File: src/rtl/hilo_acc.sv
// rtl/hilo_acc.sv - HI/LO result register pair with partial writes, clear and 2-cycle pipelined accumulate
//
// Holds the 2*DW-bit {HI,LO} multiply/divide result pair beside the execute stage.
// Write commands commit on the accepting edge. ACC_ADD/ACC_SUB latch the operand into
// stage 1 on the accepting edge and commit on the following edge.
//
// Optional feature macro: HILO_ACC_SAT_EN
//   defined   : accumulate is signed and saturating; o_sat is a sticky overflow flag
//   undefined : accumulate wraps modulo 2^(2*DW); o_sat is tied to 0
//
// Ports:
//   clk      in   clock, rising edge
//   rst      in   asynchronous active-low reset
//   i_ce     in   command valid
//   i_op     in   3-bit command (WR_BOTH, WR_HI, WR_LO, ACC_ADD, ACC_SUB, CLR, 6-7 no-op)
//   i_hi     in   HI operand / upper half of accumulate operand
//   i_lo     in   LO operand / lower half of accumulate operand
//   i_flush  in   discard pending accumulate, block acceptance this cycle
//   o_hi     out  committed HI
//   o_lo     out  committed LO
//   o_ready  out  command can be accepted this cycle
//   o_busy   out  accumulate pending in stage 1
//   o_sat    out  sticky saturation flag
module hilo_acc #(
    parameter int DW = 32
) (
    input  logic          clk,
    input  logic          rst,
    input  logic          i_ce,
    input  logic [2:0]    i_op,
    input  logic [DW-1:0] i_hi,
    input  logic [DW-1:0] i_lo,
    input  logic          i_flush,
    output logic [DW-1:0] o_hi,
    output logic [DW-1:0] o_lo,
    output logic          o_ready,
    output logic          o_busy,
    output logic          o_sat
);

    localparam int AW = 2 * DW;

    localparam logic [2:0] OP_WR_BOTH = 3'd0;
    localparam logic [2:0] OP_WR_HI   = 3'd1;
    localparam logic [2:0] OP_WR_LO   = 3'd2;
    localparam logic [2:0] OP_ACC_ADD = 3'd3;
    localparam logic [2:0] OP_ACC_SUB = 3'd4;
    localparam logic [2:0] OP_CLR     = 3'd5;

    // committed register pair
    logic [DW-1:0] hi_q, hi_d;
    logic [DW-1:0] lo_q, lo_d;

    // accumulate stage 1
    logic          pend_q, pend_d;
    logic          sub_q,  sub_d;
    logic [AW-1:0] opnd_q, opnd_d;

    logic          accept;
    logic          sat_clr;
    logic          sat_set;
    logic [AW-1:0] cur;
    logic [AW-1:0] raw;
    logic [AW-1:0] acc_res;

    assign accept = i_ce & ~pend_q & ~i_flush;
    assign cur    = {hi_q, lo_q};

    // The accumulate reads the committed pair at the commit edge, so a write accepted
    // just before the accumulate is already folded into cur.
    assign raw = sub_q ? (cur - opnd_q) : (cur + opnd_q);

`ifdef HILO_ACC_SAT_EN
    logic          ovf;
    logic [AW-1:0] clamp;
    logic          sat_q, sat_d;

    // Signed overflow: effective operand sign (inverted for subtract) matches the
    // accumulator sign, but the result sign differs from it.
    assign ovf     = (cur[AW-1] == (opnd_q[AW-1] ^ sub_q)) && (raw[AW-1] != cur[AW-1]);
    // Overflow direction follows the accumulator sign: negative clamps to the minimum.
    assign clamp   = cur[AW-1] ? {1'b1, {(AW-1){1'b0}}} : {1'b0, {(AW-1){1'b1}}};
    assign acc_res = ovf ? clamp : raw;
    assign sat_set = pend_q & ~i_flush & ovf;

    always_comb begin
        sat_d = sat_q;
        if (sat_clr) begin
            sat_d = 1'b0;
        end else if (sat_set) begin
            sat_d = 1'b1;
        end
    end

    always_ff @(posedge clk or negedge rst) begin
        if (!rst) begin
            sat_q <= 1'b0;
        end else begin
            sat_q <= sat_d;
        end
    end

    assign o_sat = sat_q;
`else
    assign acc_res = raw;
    assign sat_set = 1'b0;
    assign o_sat   = 1'b0;
`endif

    // next-state logic
    always_comb begin
        hi_d    = hi_q;
        lo_d    = lo_q;
        pend_d  = pend_q;
        sub_d   = sub_q;
        opnd_d  = opnd_q;
        sat_clr = 1'b0;

        if (pend_q) begin
            // Stage 1 always drains this edge; a flush only suppresses the commit.
            pend_d = 1'b0;
            if (!i_flush) begin
                {hi_d, lo_d} = acc_res;
            end
        end else if (accept) begin
            case (i_op)
                OP_WR_BOTH: begin
                    hi_d = i_hi;
                    lo_d = i_lo;
                end
                OP_WR_HI: begin
                    hi_d = i_hi;
                end
                OP_WR_LO: begin
                    lo_d = i_lo;
                end
                OP_ACC_ADD, OP_ACC_SUB: begin
                    pend_d = 1'b1;
                    sub_d  = (i_op == OP_ACC_SUB);
                    opnd_d = {i_hi, i_lo};
                end
                OP_CLR: begin
                    hi_d    = '0;
                    lo_d    = '0;
                    sat_clr = 1'b1;
                end
                default: begin
                    // reserved opcodes: no state change
                end
            endcase
        end
    end

    always_ff @(posedge clk or negedge rst) begin
        if (!rst) begin
            hi_q   <= '0;
            lo_q   <= '0;
            pend_q <= 1'b0;
            sub_q  <= 1'b0;
            opnd_q <= '0;
        end else begin
            hi_q   <= hi_d;
            lo_q   <= lo_d;
            pend_q <= pend_d;
            sub_q  <= sub_d;
            opnd_q <= opnd_d;
        end
    end

    assign o_hi    = hi_q;
    assign o_lo    = lo_q;
    assign o_ready = ~pend_q;
    assign o_busy  = pend_q;

endmodule

File: config.mk
export PLATFORM = asap7
export DESIGN_NAME = hilo_acc
export DESIGN_NICKNAME = d
export VERILOG_FILES = /design/src/rtl/hilo_acc.sv
export SDC_FILE = /design/constraint.sdc
export NUM_CORES = 1
export LEC_CHECK = 0
export BUFFER_PORTS_ARGS = -buffer_cell BUFx2_ASAP7_75t_R
export CORE_MARGIN = 1.5
export CORE_UTILIZATION = 55
export CORNER = BC
export DETAILED_ROUTE_END_ITERATION = 7
export GPL_TIMING_DRIVEN = 0
export MAX_ROUTING_LAYER = M5
export PLACE_DENSITY = 0.81
export SLEW_MARGIN = 15
export SYNTH_ARGS = -nofsm -noshare
export SYNTH_HDL_FRONTEND = slang
export SYNTH_SLANG_ARGS = --single-unit
File: constraint.sdc
# times in ps, capacitances in fF
create_clock -name clk -period 625 [get_ports clk]
set_clock_uncertainty 20 [all_clocks]
set_input_delay 125 -clock clk [delete_from_list [all_inputs] [get_ports clk]]
set_output_delay 125 -clock clk [all_outputs]
set_load 2 [all_outputs]
# == Word level (Yosys, flattened, before mapping) ==
# Index checks and enable logic that the tools add are counted.
# Widths: inputs -> output; s select.
# op_classes
n_addsub,2
multipliers,0
n_div,0
order_cmp,0
eq_ne,6
n_shift,0
muxes,12
n_bitwise,4
reduce_logical,10
# op_table
operator,n
$mux 32,6
$pmux 32 s2,2
$add 64x64->64,1
$mux 64,1
$sub 64x64->64,1
$reduce_and 3->1,3
$eq 3x2->1 const B,2
$eq 3x3->1 const B,2
$reduce_bool 3->1,2
$reduce_or 2->1,3
$eq 3x1->1 const B,1
$logic_not 3->1,1
$mux 1,3
$and 1x1->1,2
$ne 2x2->1 const B,1
$not 1->1,2
$reduce_bool 2->1,1
# totals
reg_bits,130
latchBits,0
mem_bits_rw,0
romBits,0
wordCells,39
memories,0

# == Longest topological paths before layout ==
# Gate-level depths: netlist (run 1).
# depth
ltp_word,5
ltp_mapped,19
depth_no_buf,17

# == Worst setup path after synthesis (run 1) ==
# Ideal clock, no wire load.
# synth_path
kind,register to register
startpoint,register opnd_q[15]
endpoint,register hi_q[19] (netlist: o_hi[19])
setup_time_ps,14.9
arrival_ps,424.7
required_ps,590.1
slack_ps,165.4
stages_incl_launch_ff,15
n_path_buf,1
path_cell_list,DFFASRHQNx1 BUFx3 AND4x1 AND5x1 AO31x2 XNOR2x2 XNOR2x2 OR4x1 OR5x1 OR5x1 OA211x2 OR3x1 OA211x2 XOR2x2 AO221x1
# synth_via
elab_chain_cells,4
word_cells_on_any_way,5
# synth_lines
item,line,text
start: declaration,57,"logic [AW-1:0] opnd_q, opnd_d;"
start signal: assignment,166,opnd_q <= opnd_d;
$add 64x64->64 / $sub 64x64->64 (equally long branches),71,assign raw = sub_q ? (cur - opnd_q) : (cur + opnd_q);
$mux 64 (*),71,
$mux 32 (*),122,if (!i_flush) begin
$mux 32 (*),119,if (pend_q) begin
end signal: assignment,162,hi_q <= hi_d;
end: declaration,51,"logic [DW-1:0] hi_q, hi_d;"
# Mark *: on every way between the ends. The rest lies on a longest branch, timed or not. The select of a mux whose other input is x is not followed.
# A chain may end at the register's enable or synchronous reset.

# == Worst setup path in the final report (run 1) ==
# layout_path
startpoint,register opnd_q[7]
endpoint,register hi_q[19] (netlist: o_hi[19])
# Same word-level chain as after synthesis.

==> results of run 1 <==
-- per-stage QoR --
step / setup slack (ps) / area [um2] / instances / total power [mW]
3_5_place_dp: 122 / 253 / 2253 / 2.68
3_3_place_gp: 125 / 252 / 2250 / 2.66
2_1_floorplan: 165 / 237 / 1965 / 2.39
4_1_cts: 116 / 258 / 2285 / 3.05
6_report: 107 / 258 / 2285 / 3.08
5_1_grt: 101 / 258 / 2285 / 3.16
-- kinds of logic after synthesis --
logic type      after synthesis  synth area share [%]
simple gates                698                  29.0
compound gates              539                  28.7
buf+inv                     248                  6.42
xor+xnor                    174                  12.0
flops                       130                  21.3
fa+ha+maj                    45                  2.58
other cells                   2                0.0378
-- cells in the final DEF (no fill, tap or decap), drive strengths merged, types with 22 or more instances in the layout --
| cell type | netlist | final |
|---|---|---|
| AO21 | 168 | 168 |
| XNOR2 | 136 | 136 |
| NOR2 | 125 | 125 |
| OA211 | 22 | 22 |
| XOR2 | 38 | 38 |
| AO221 | 50 | 50 |
| AOI21 | 39 | 39 |
| OR4 | 37 | 37 |
| AND4 | 68 | 68 |
| OR3 | 85 | 85 |
| AND2 | 77 | 77 |
| DFFASRHQN | 130 | 130 |
| OAI21 | 47 | 47 |
| OR2 | 59 | 59 |
| INV | 121 | 126 |
| BUF | 127 | 292 |
| TIEHI | 1 | 130 |
| NAND2 | 71 | 71 |
| AO31 | 26 | 26 |
| OA21 | 104 | 104 |
| NOR3 | 23 | 23 |
| AND3 | 104 | 104 |
| MAJ | 44 | 44 |
-- report_power, final --
group	switching (mW)	total (mW)	internal (mW)
Combinational	1.11	2.20	1.09
Sequential	0.110	0.511	0.401
Clock	0.139	0.367	0.228
Total	1.36	3.08	1.72
-- worst paths after layout --
| path | start | end | slack [ps] | cells past startpoint |
|---|---|---|---|---|
| hold / removal | o_lo[19] | o_lo[19] | 29 | 1 |
| min in group asynchronous | rst | o_hi[3] | 31 | 1 |
| max in group asynchronous | rst | opnd_q[9] | 475 | 3 |
| setup reg to reg | opnd_q[7] | o_hi[19] | 107 | 15 |
| hold reg to reg | o_lo[19] | o_lo[19] | 29 | 1 |
| setup / recovery | opnd_q[7] | o_hi[19] | 107 | 15 |
-- cell usage after synthesis, drive strengths merged (5+ instances only) --
library cell  count  area share, %
AOI221            7           0.62
NAND3            18            1.2
AO221            50            3.1
OA31             19            1.8
AND2             77            2.9
AND5             20            1.2
XOR2             38            2.6
AO32              9           0.45
NOR3             23            1.6
OA21            104            4.6
DFFASRHQN       130             21
OR3              85            3.2
NOR2            125            4.7
OAI21            47            2.4
AND3            104            3.9
AO211            10            1.0
AO31             26            2.6
NAND2            71            2.7
AND4             68            3.0
OA22              5           0.31
OR2              59            2.3
MAJ              44            2.5
OR5              11           0.55
AO21            168            6.3
OA211            22            1.1
AOI211           17            1.3
OR4              37            1.6
BUF             127            4.1
INV             121            2.3
AOI21            39            2.0
XNOR2           136            9.4
-- cell type report --
type / count / area [um2]
fill: 2197 / 156
inverter: 121 / 5.31
sequential: 130 / 49.3
timing repair buffer: 138 / 10.8
tie: 131 / 5.73
clock inverter: 5 / 0.437
clock buffer: 27 / 5.00
tap: 150 / 4.37
buffer: 127 / 9.58
multi-input combinational: 1456 / 167
-- metal layers --
| layer | wire (um) | global-route usage, % | share of wire, % | up-vias |
|---|---|---|---|---|
| M6 | 0 | - | 0 | 0 |
| M2 | 2230 | 32.8 | 32 | 10981 |
| M5 | 246 | 3.95 | 3.6 | 0 |
| M1 | - | - | - | 7077 |
| M4 | 1050 | 4.20 | 15 | 217 |
| M3 | 3360 | 29.6 | 49 | 1900 |
| M7 | 0 | - | 0 | - |
-- sequential cells by signal, summed over array words and instances, names as in the netlist --
name,flops
o_hi,32
opnd_q,64
o_lo,32
o_busy,1
sub_q,1
==> summary.txt, run 1 <==
STA
  – RSZ-0062 raised after global routing: no
  – Final hold violations: 0
  – Fmax: 1930 MHz
  – Setup Viol. Count Final: 0
  – Worst Tran Pin Value: around 120 ps
  – Crit share post-route: 82.8%
  – Fin crit period: between 500 and 600 ps
  – Final count of pins violating max slew: 0
  – Max_slew headroom: between 60 and 70%
  – WHS: 29.2 ps
  – Final TNS setup: 0 ps

Clock tree
  – Post-CTS Setup Bufs: 0
  – Clock root cell: BUFx4
  – Max Buffers Root-to-Sink: 2
  – Post-CTS Resized: 0
  – Total CTS buffers: 17
  – Cts hold-fix bufs: 0
  – Clock latency at the later pin of the worst-skew pair: 76 ps
  – H-tree level count: 4
  – CTS Sinks: 130
  – CTS clk-pin slew, worst paths: between 10 and 15 ps
  – TritonCTS clock tree: done

Routing
  – Vias: between 20000 and 25000
  – Drt first pass iters: 5
  – Residual DRC: 0
  – Detailed Route WL: between 6000 and 7000 um
  – Routed len/inst: about 3.0 um
  – Initial drt markers: 573
  – Vias per inst: between 8 and 9
  – Post-DRT Antenna Nets: 0

Floorplanning
  – Starting Density: approximately 56%
  – Die Ht: ~24 um
  – Die width: around 24 um
  – Die Area: 553 um2
  – Core area: slightly above 400 um2
  – Row Count: 75
  – Io pins: approximately 140

Finish
  – Diodes inserted: 0
  – Synth-to-layout area growth: 11.3%
  – Final #Nets: 2194
  – Layout cell share with drive strength beyond 1: 39.7%
  – Core Util, Final: 62.3%

Status
  – Run status: completed

Global routing
  – GRT overflow: 0
  – Vias in the first global route: approximately 18000
  – Largest net degree at the start of global routing: between 40 and 50
  – GRT Overall Usage: 18.9%
  – Global-route wire length before repair: around 10000 um

Setup path
  – Critical path arrival: approximately 550 ps
  – Crit path cell chain: BUFx2 > AND4x1 > BUFx2 > INVx1 > OR4x1 > AOI211x1 > XNOR2x2 > OR2x6 > OR5x1 > OR5x1 > OA211x2 > OR3x1 > OA211x2 > XOR2x2 > AO221x1
  – CP max-delay cell: DFFASRHQNx1
  – Largest fanout on the critical path: 10
  – Crit start category: flip-flop
  – Worst path required time: between 600 and 700 ps
  – Worst setup path class: flip-flop to flip-flop
  – CP max stage delay: between 40 and 50 ps
  – Buf/Inv on CP: 3
  – CP top delay family: simple AND/OR/NAND/NOR gates
  – Crit path capture type: flip-flop

Synthesis
  – Count of cell types in the netlist: between 40 and 50
  – Synth Instances: between 1500 and 2000
  – FFs w/ async S/R, synth: 100%
  – Mapped Area: 232 um2
  – Avg Inst Size Synth: about 0.13 um2
  – Yosys reg bits: 130
  – Sequential share of the synthesized area: between 20% and 30%
  – Yosys warns: 1
  – Ys flop type: DFFASRHQNx1

Pwr
  – Power Dens Cells: about 12000 nW/um2
  – Peak VDD IR: between 4000 and 5000 uV
  – Pleak: approximately 160 nW

Min path
  – Hold/Removal Path Class: flip-flop to flip-flop

Place
  – Detailed Place HPWL: 5560 um
  – Placer Congestion: around 0.77
  – PortBufs: 135

Run
  – Max_cap viols: 0
Power figures use the tool's default switching activity.
==> run 2: changes to the inputs <==
--- a/config.mk
+++ b/config.mk
@@ -12,7 +12,7 @@
 export DETAILED_ROUTE_END_ITERATION = 7
 export GPL_TIMING_DRIVEN = 0
 export MAX_ROUTING_LAYER = M5
-export PLACE_DENSITY = 0.81
+export PLACE_DENSITY = 0.84
 export SLEW_MARGIN = 15
 export SYNTH_ARGS = -nofsm -noshare
 export SYNTH_HDL_FRONTEND = slang
==> constraint.sdc (replaced) <==
# times in ps, capacitances in fF
create_clock -name clk -period 452 [get_ports clk]
set_clock_uncertainty 20 [all_clocks]
set_input_delay 90.4 -clock clk [delete_from_list [all_inputs] [get_ports clk]]
set_output_delay 90.4 -clock clk [all_outputs]
set_load 2 [all_outputs]
==> run 2 against run 1 <==
  * The run now ends with setup timing unresolved
  * Core utilization increased by 3.6 points
  * Critical path depth fell by 1
  * Cell count is 5.6% higher
  * Non-clock buffer count rose by 129
  * Combinational power increased by 51%
  * Critical path type unchanged
  * Routed wire length is 2.9% higher
  * Clock power is 29% higher
  * Sequential share of layout area down 1.1 points
  * Fmax rose by 9.8%
  * Cell area rose by 5.8%
  * Worst hold slack got worse by 18 ps
==> summary.txt, run 2 (synthesis gave the netlist of run 1 again) <==
STA
  – WHS: 11.1 ps (-18.0 ps)
  – Final count of pins violating max slew: 0 (unchanged)
  – Worst Tran Pin Value: 98.1 ps (-20.2 ps)
  – Fin crit period: 472 ps (-46.1 ps)
  – Final hold violations: 0 (unchanged)
  – Max_slew headroom: 69.3% (+6.3 points)
  – Setup Viol. Count Final: 10 (+10)
  – Final WS setup: -19.7 ps (-127 ps)
  – Crit share post-route: 104% (+22 points)
  – Fmax: 2120 MHz (+9.8%)
  – RSZ-0062 raised after global routing: yes

Place
  – Detailed Place HPWL: 5510 um (-0.90%)
  – Area post-placement: 253 um2 (about the same)
  – PortBufs: 135 (unchanged)
  – Placer Congestion: 0.795 (+3.7%)
  – Cells after DPL: 2253 (unchanged)

Finish
  – Final cell count without fillers: 2414 (+5.6%)
  – Top reg by flops: opnd_q
  – Most frequent cells in the layout: 222 x BUFx2, 165 x AO21x1, 137 x BUFx3
  – Final #Nets: 2323 (+5.9%)
  – Fin area: 273 um2 (+5.8%)
  – Most common cell after layout, fill and taps aside: BUFx2
  – Diodes inserted: 0 (unchanged)
  – Synth-to-layout area growth: 17.8%
  – Layout cell share with drive strength beyond 1: 44.9% (+5.2 points)
  – Max FFs per register: 64 (unchanged)

Routing
  – Residual DRC: 0 (unchanged)
  – M2 WL: 2120 um (-4.8%)
  – Vias: 20952 (+3.9%)
  – Detailed Route WL: 7090 um (+2.9%)
  – Drt first pass iters: 4 (-1)
  – Routed wl M3: 3460 um (+3.0%)
  – Post-DRT Antenna Nets: 0 (unchanged)
  – Vias per inst: 8.68 (-1.7%)
  – M4 WL: 1150 um (+9.3%)
  – Initial drt markers: 670 (+17%)
  – Routed len/inst: 2.94 um (-2.6%)

Pwr
  – Total power: 4.50 mW (+46%)
  – Power Dens Cells: 16500 nW/um2 (+38%)
  – Pleak: 171 nW (+10%)
  – Peak VDD IR: 5340 uV (+23%)

Setup path
  – Crit path capture type: flip-flop
  – Largest fanout on the critical path: 7 (-3)
  – Crit start category: flip-flop
  – Worst setup path class: flip-flop to flip-flop
  – Worst path required time: 485 ps (-175 ps)
  – Critical path arrival: 505 ps (-48 ps)

Min path
  – Hold/Removal Path Class: primary input to asynchronous set/reset pin

Clock tree
  – Clock latency at the later pin of the worst-skew pair: 72 ps (-4 ps)
  – Total CTS buffers: 17 (unchanged)
  – H-tree level count: 4 (unchanged)
  – TritonCTS clock tree: done
  – Max Buffers Root-to-Sink: 2 (unchanged)
  – Clock root cell: BUFx4
  – CTS clk-pin slew, worst paths: 12 ps (about the same)
  – CTS Sinks: 130 (unchanged)

Floorplanning
  – Die Area: 553 um2 (unchanged)
  – Starting Density: 55.9% (unchanged)
  – Row Count: 75 (unchanged)
  – Die Ht: 23.5 um (unchanged)
  – Io pins: 138 (unchanged)
  – Die width: 23.5 um (unchanged)
  – Core area: 414 um2 (unchanged)

Global routing
  – GRT overflow: 0 (unchanged)
  – Vias in the first global route: 18282 (+4.4%)
  – Global-route wire length before repair: 10400 um (+3.4%)
  – GRT Overall Usage: 19.4% (+0.54 points)
  – Largest net degree at the start of global routing: 49 (unchanged)

Status
  – Violated checks: setup timing
  – Run status: finished with violations

Run
  – Max_cap viols: 0 (unchanged)
[run 2: cell types whose count changed in the layout (fill, tap and decap cells not counted), sizes merged]
| cell | before | now |
|---|---|---|
| CKINVDC | 0 | 1 |
| INV | 126 | 132 |
| BUF | 292 | 414 |
[run 2: final cells by class]
cell class	instances	area (um2)
flip-flops and latches	130	49.3
tie cells	131	5.73
clock inverters	12	1.39
well taps	150	4.37
fillers	1991	141
inverters	121	5.34
repair buffers	267	22.7
plain buffers	127	11.1
multi-input cells	1456	169
clock buffers	20	3.85
[run 2: worst paths after layout]
| path | start | end | slack, ps | cells after the start |
|---|---|---|---|---|
| setup / recovery | opnd_q[0] | o_hi[19] | -20 | 14 |
| max in group asynchronous | rst | o_lo[3] | 307 | 4 |
| min in group clk | i_lo[23] | opnd_q[23] | 13 | 2 |
| hold / removal | rst | opnd_q[34] | 11 | 2 |
| setup reg to reg | opnd_q[0] | o_hi[19] | -20 | 14 |
| hold reg to reg | o_lo[19] | o_lo[19] | 29 | 1 |
[run 2: routing by layer]
layer / track usage (%) / part of all wire, %
M2: 32.1 / 30
M3: 30.5 / 49
M4: 5.10 / 16
M5: 5.11 / 5.0
M6: - / 0
M7: - / 0
[run 2: per-stage QoR]
stage | util [%] | setup slack [ps] | setup TNS (ps)
after floorplan | - | -5.38 | -5.38
after global placement | 60.8 | -43.6 | -355
after detailed placement | 61.0 | -47.7 | -417
after CTS | 64.9 | -8.34 | -31.6
after global routing | 65.9 | -21.5 | -147
final | 65.9 | -19.7 | -94.7
[run 2: repair_timing]
item,in CTS,in global routing
hold buffers,1,0
pin swaps,64,42
gates cloned,3,0
endpoints found under the setup margin,29,20
gates resized for setup,84,17
endpoints found under the hold margin,4,0
setup buffers,84,41
[run 2: critical path, stage by stage (launching register included)]
cell,delay (ps)
DFFASRHQNx1,42
BUFx6f,16
AND5x2,37
AND4x2,37
AND5x1,33
AOI211x1,16
XNOR2x2,27
OR2x6,21
OR5x1,44
OA221x2,32
OA211x2,34
OR3x1,22
OA211x2,26
XOR2x2,24
AO221x1,17
[run 2: report_power, final]
group | internal [mW] | switching, mW
Sequential | 0.554 | 0.144
Combinational | 1.71 | 1.62
Clock | 0.258 | 0.215
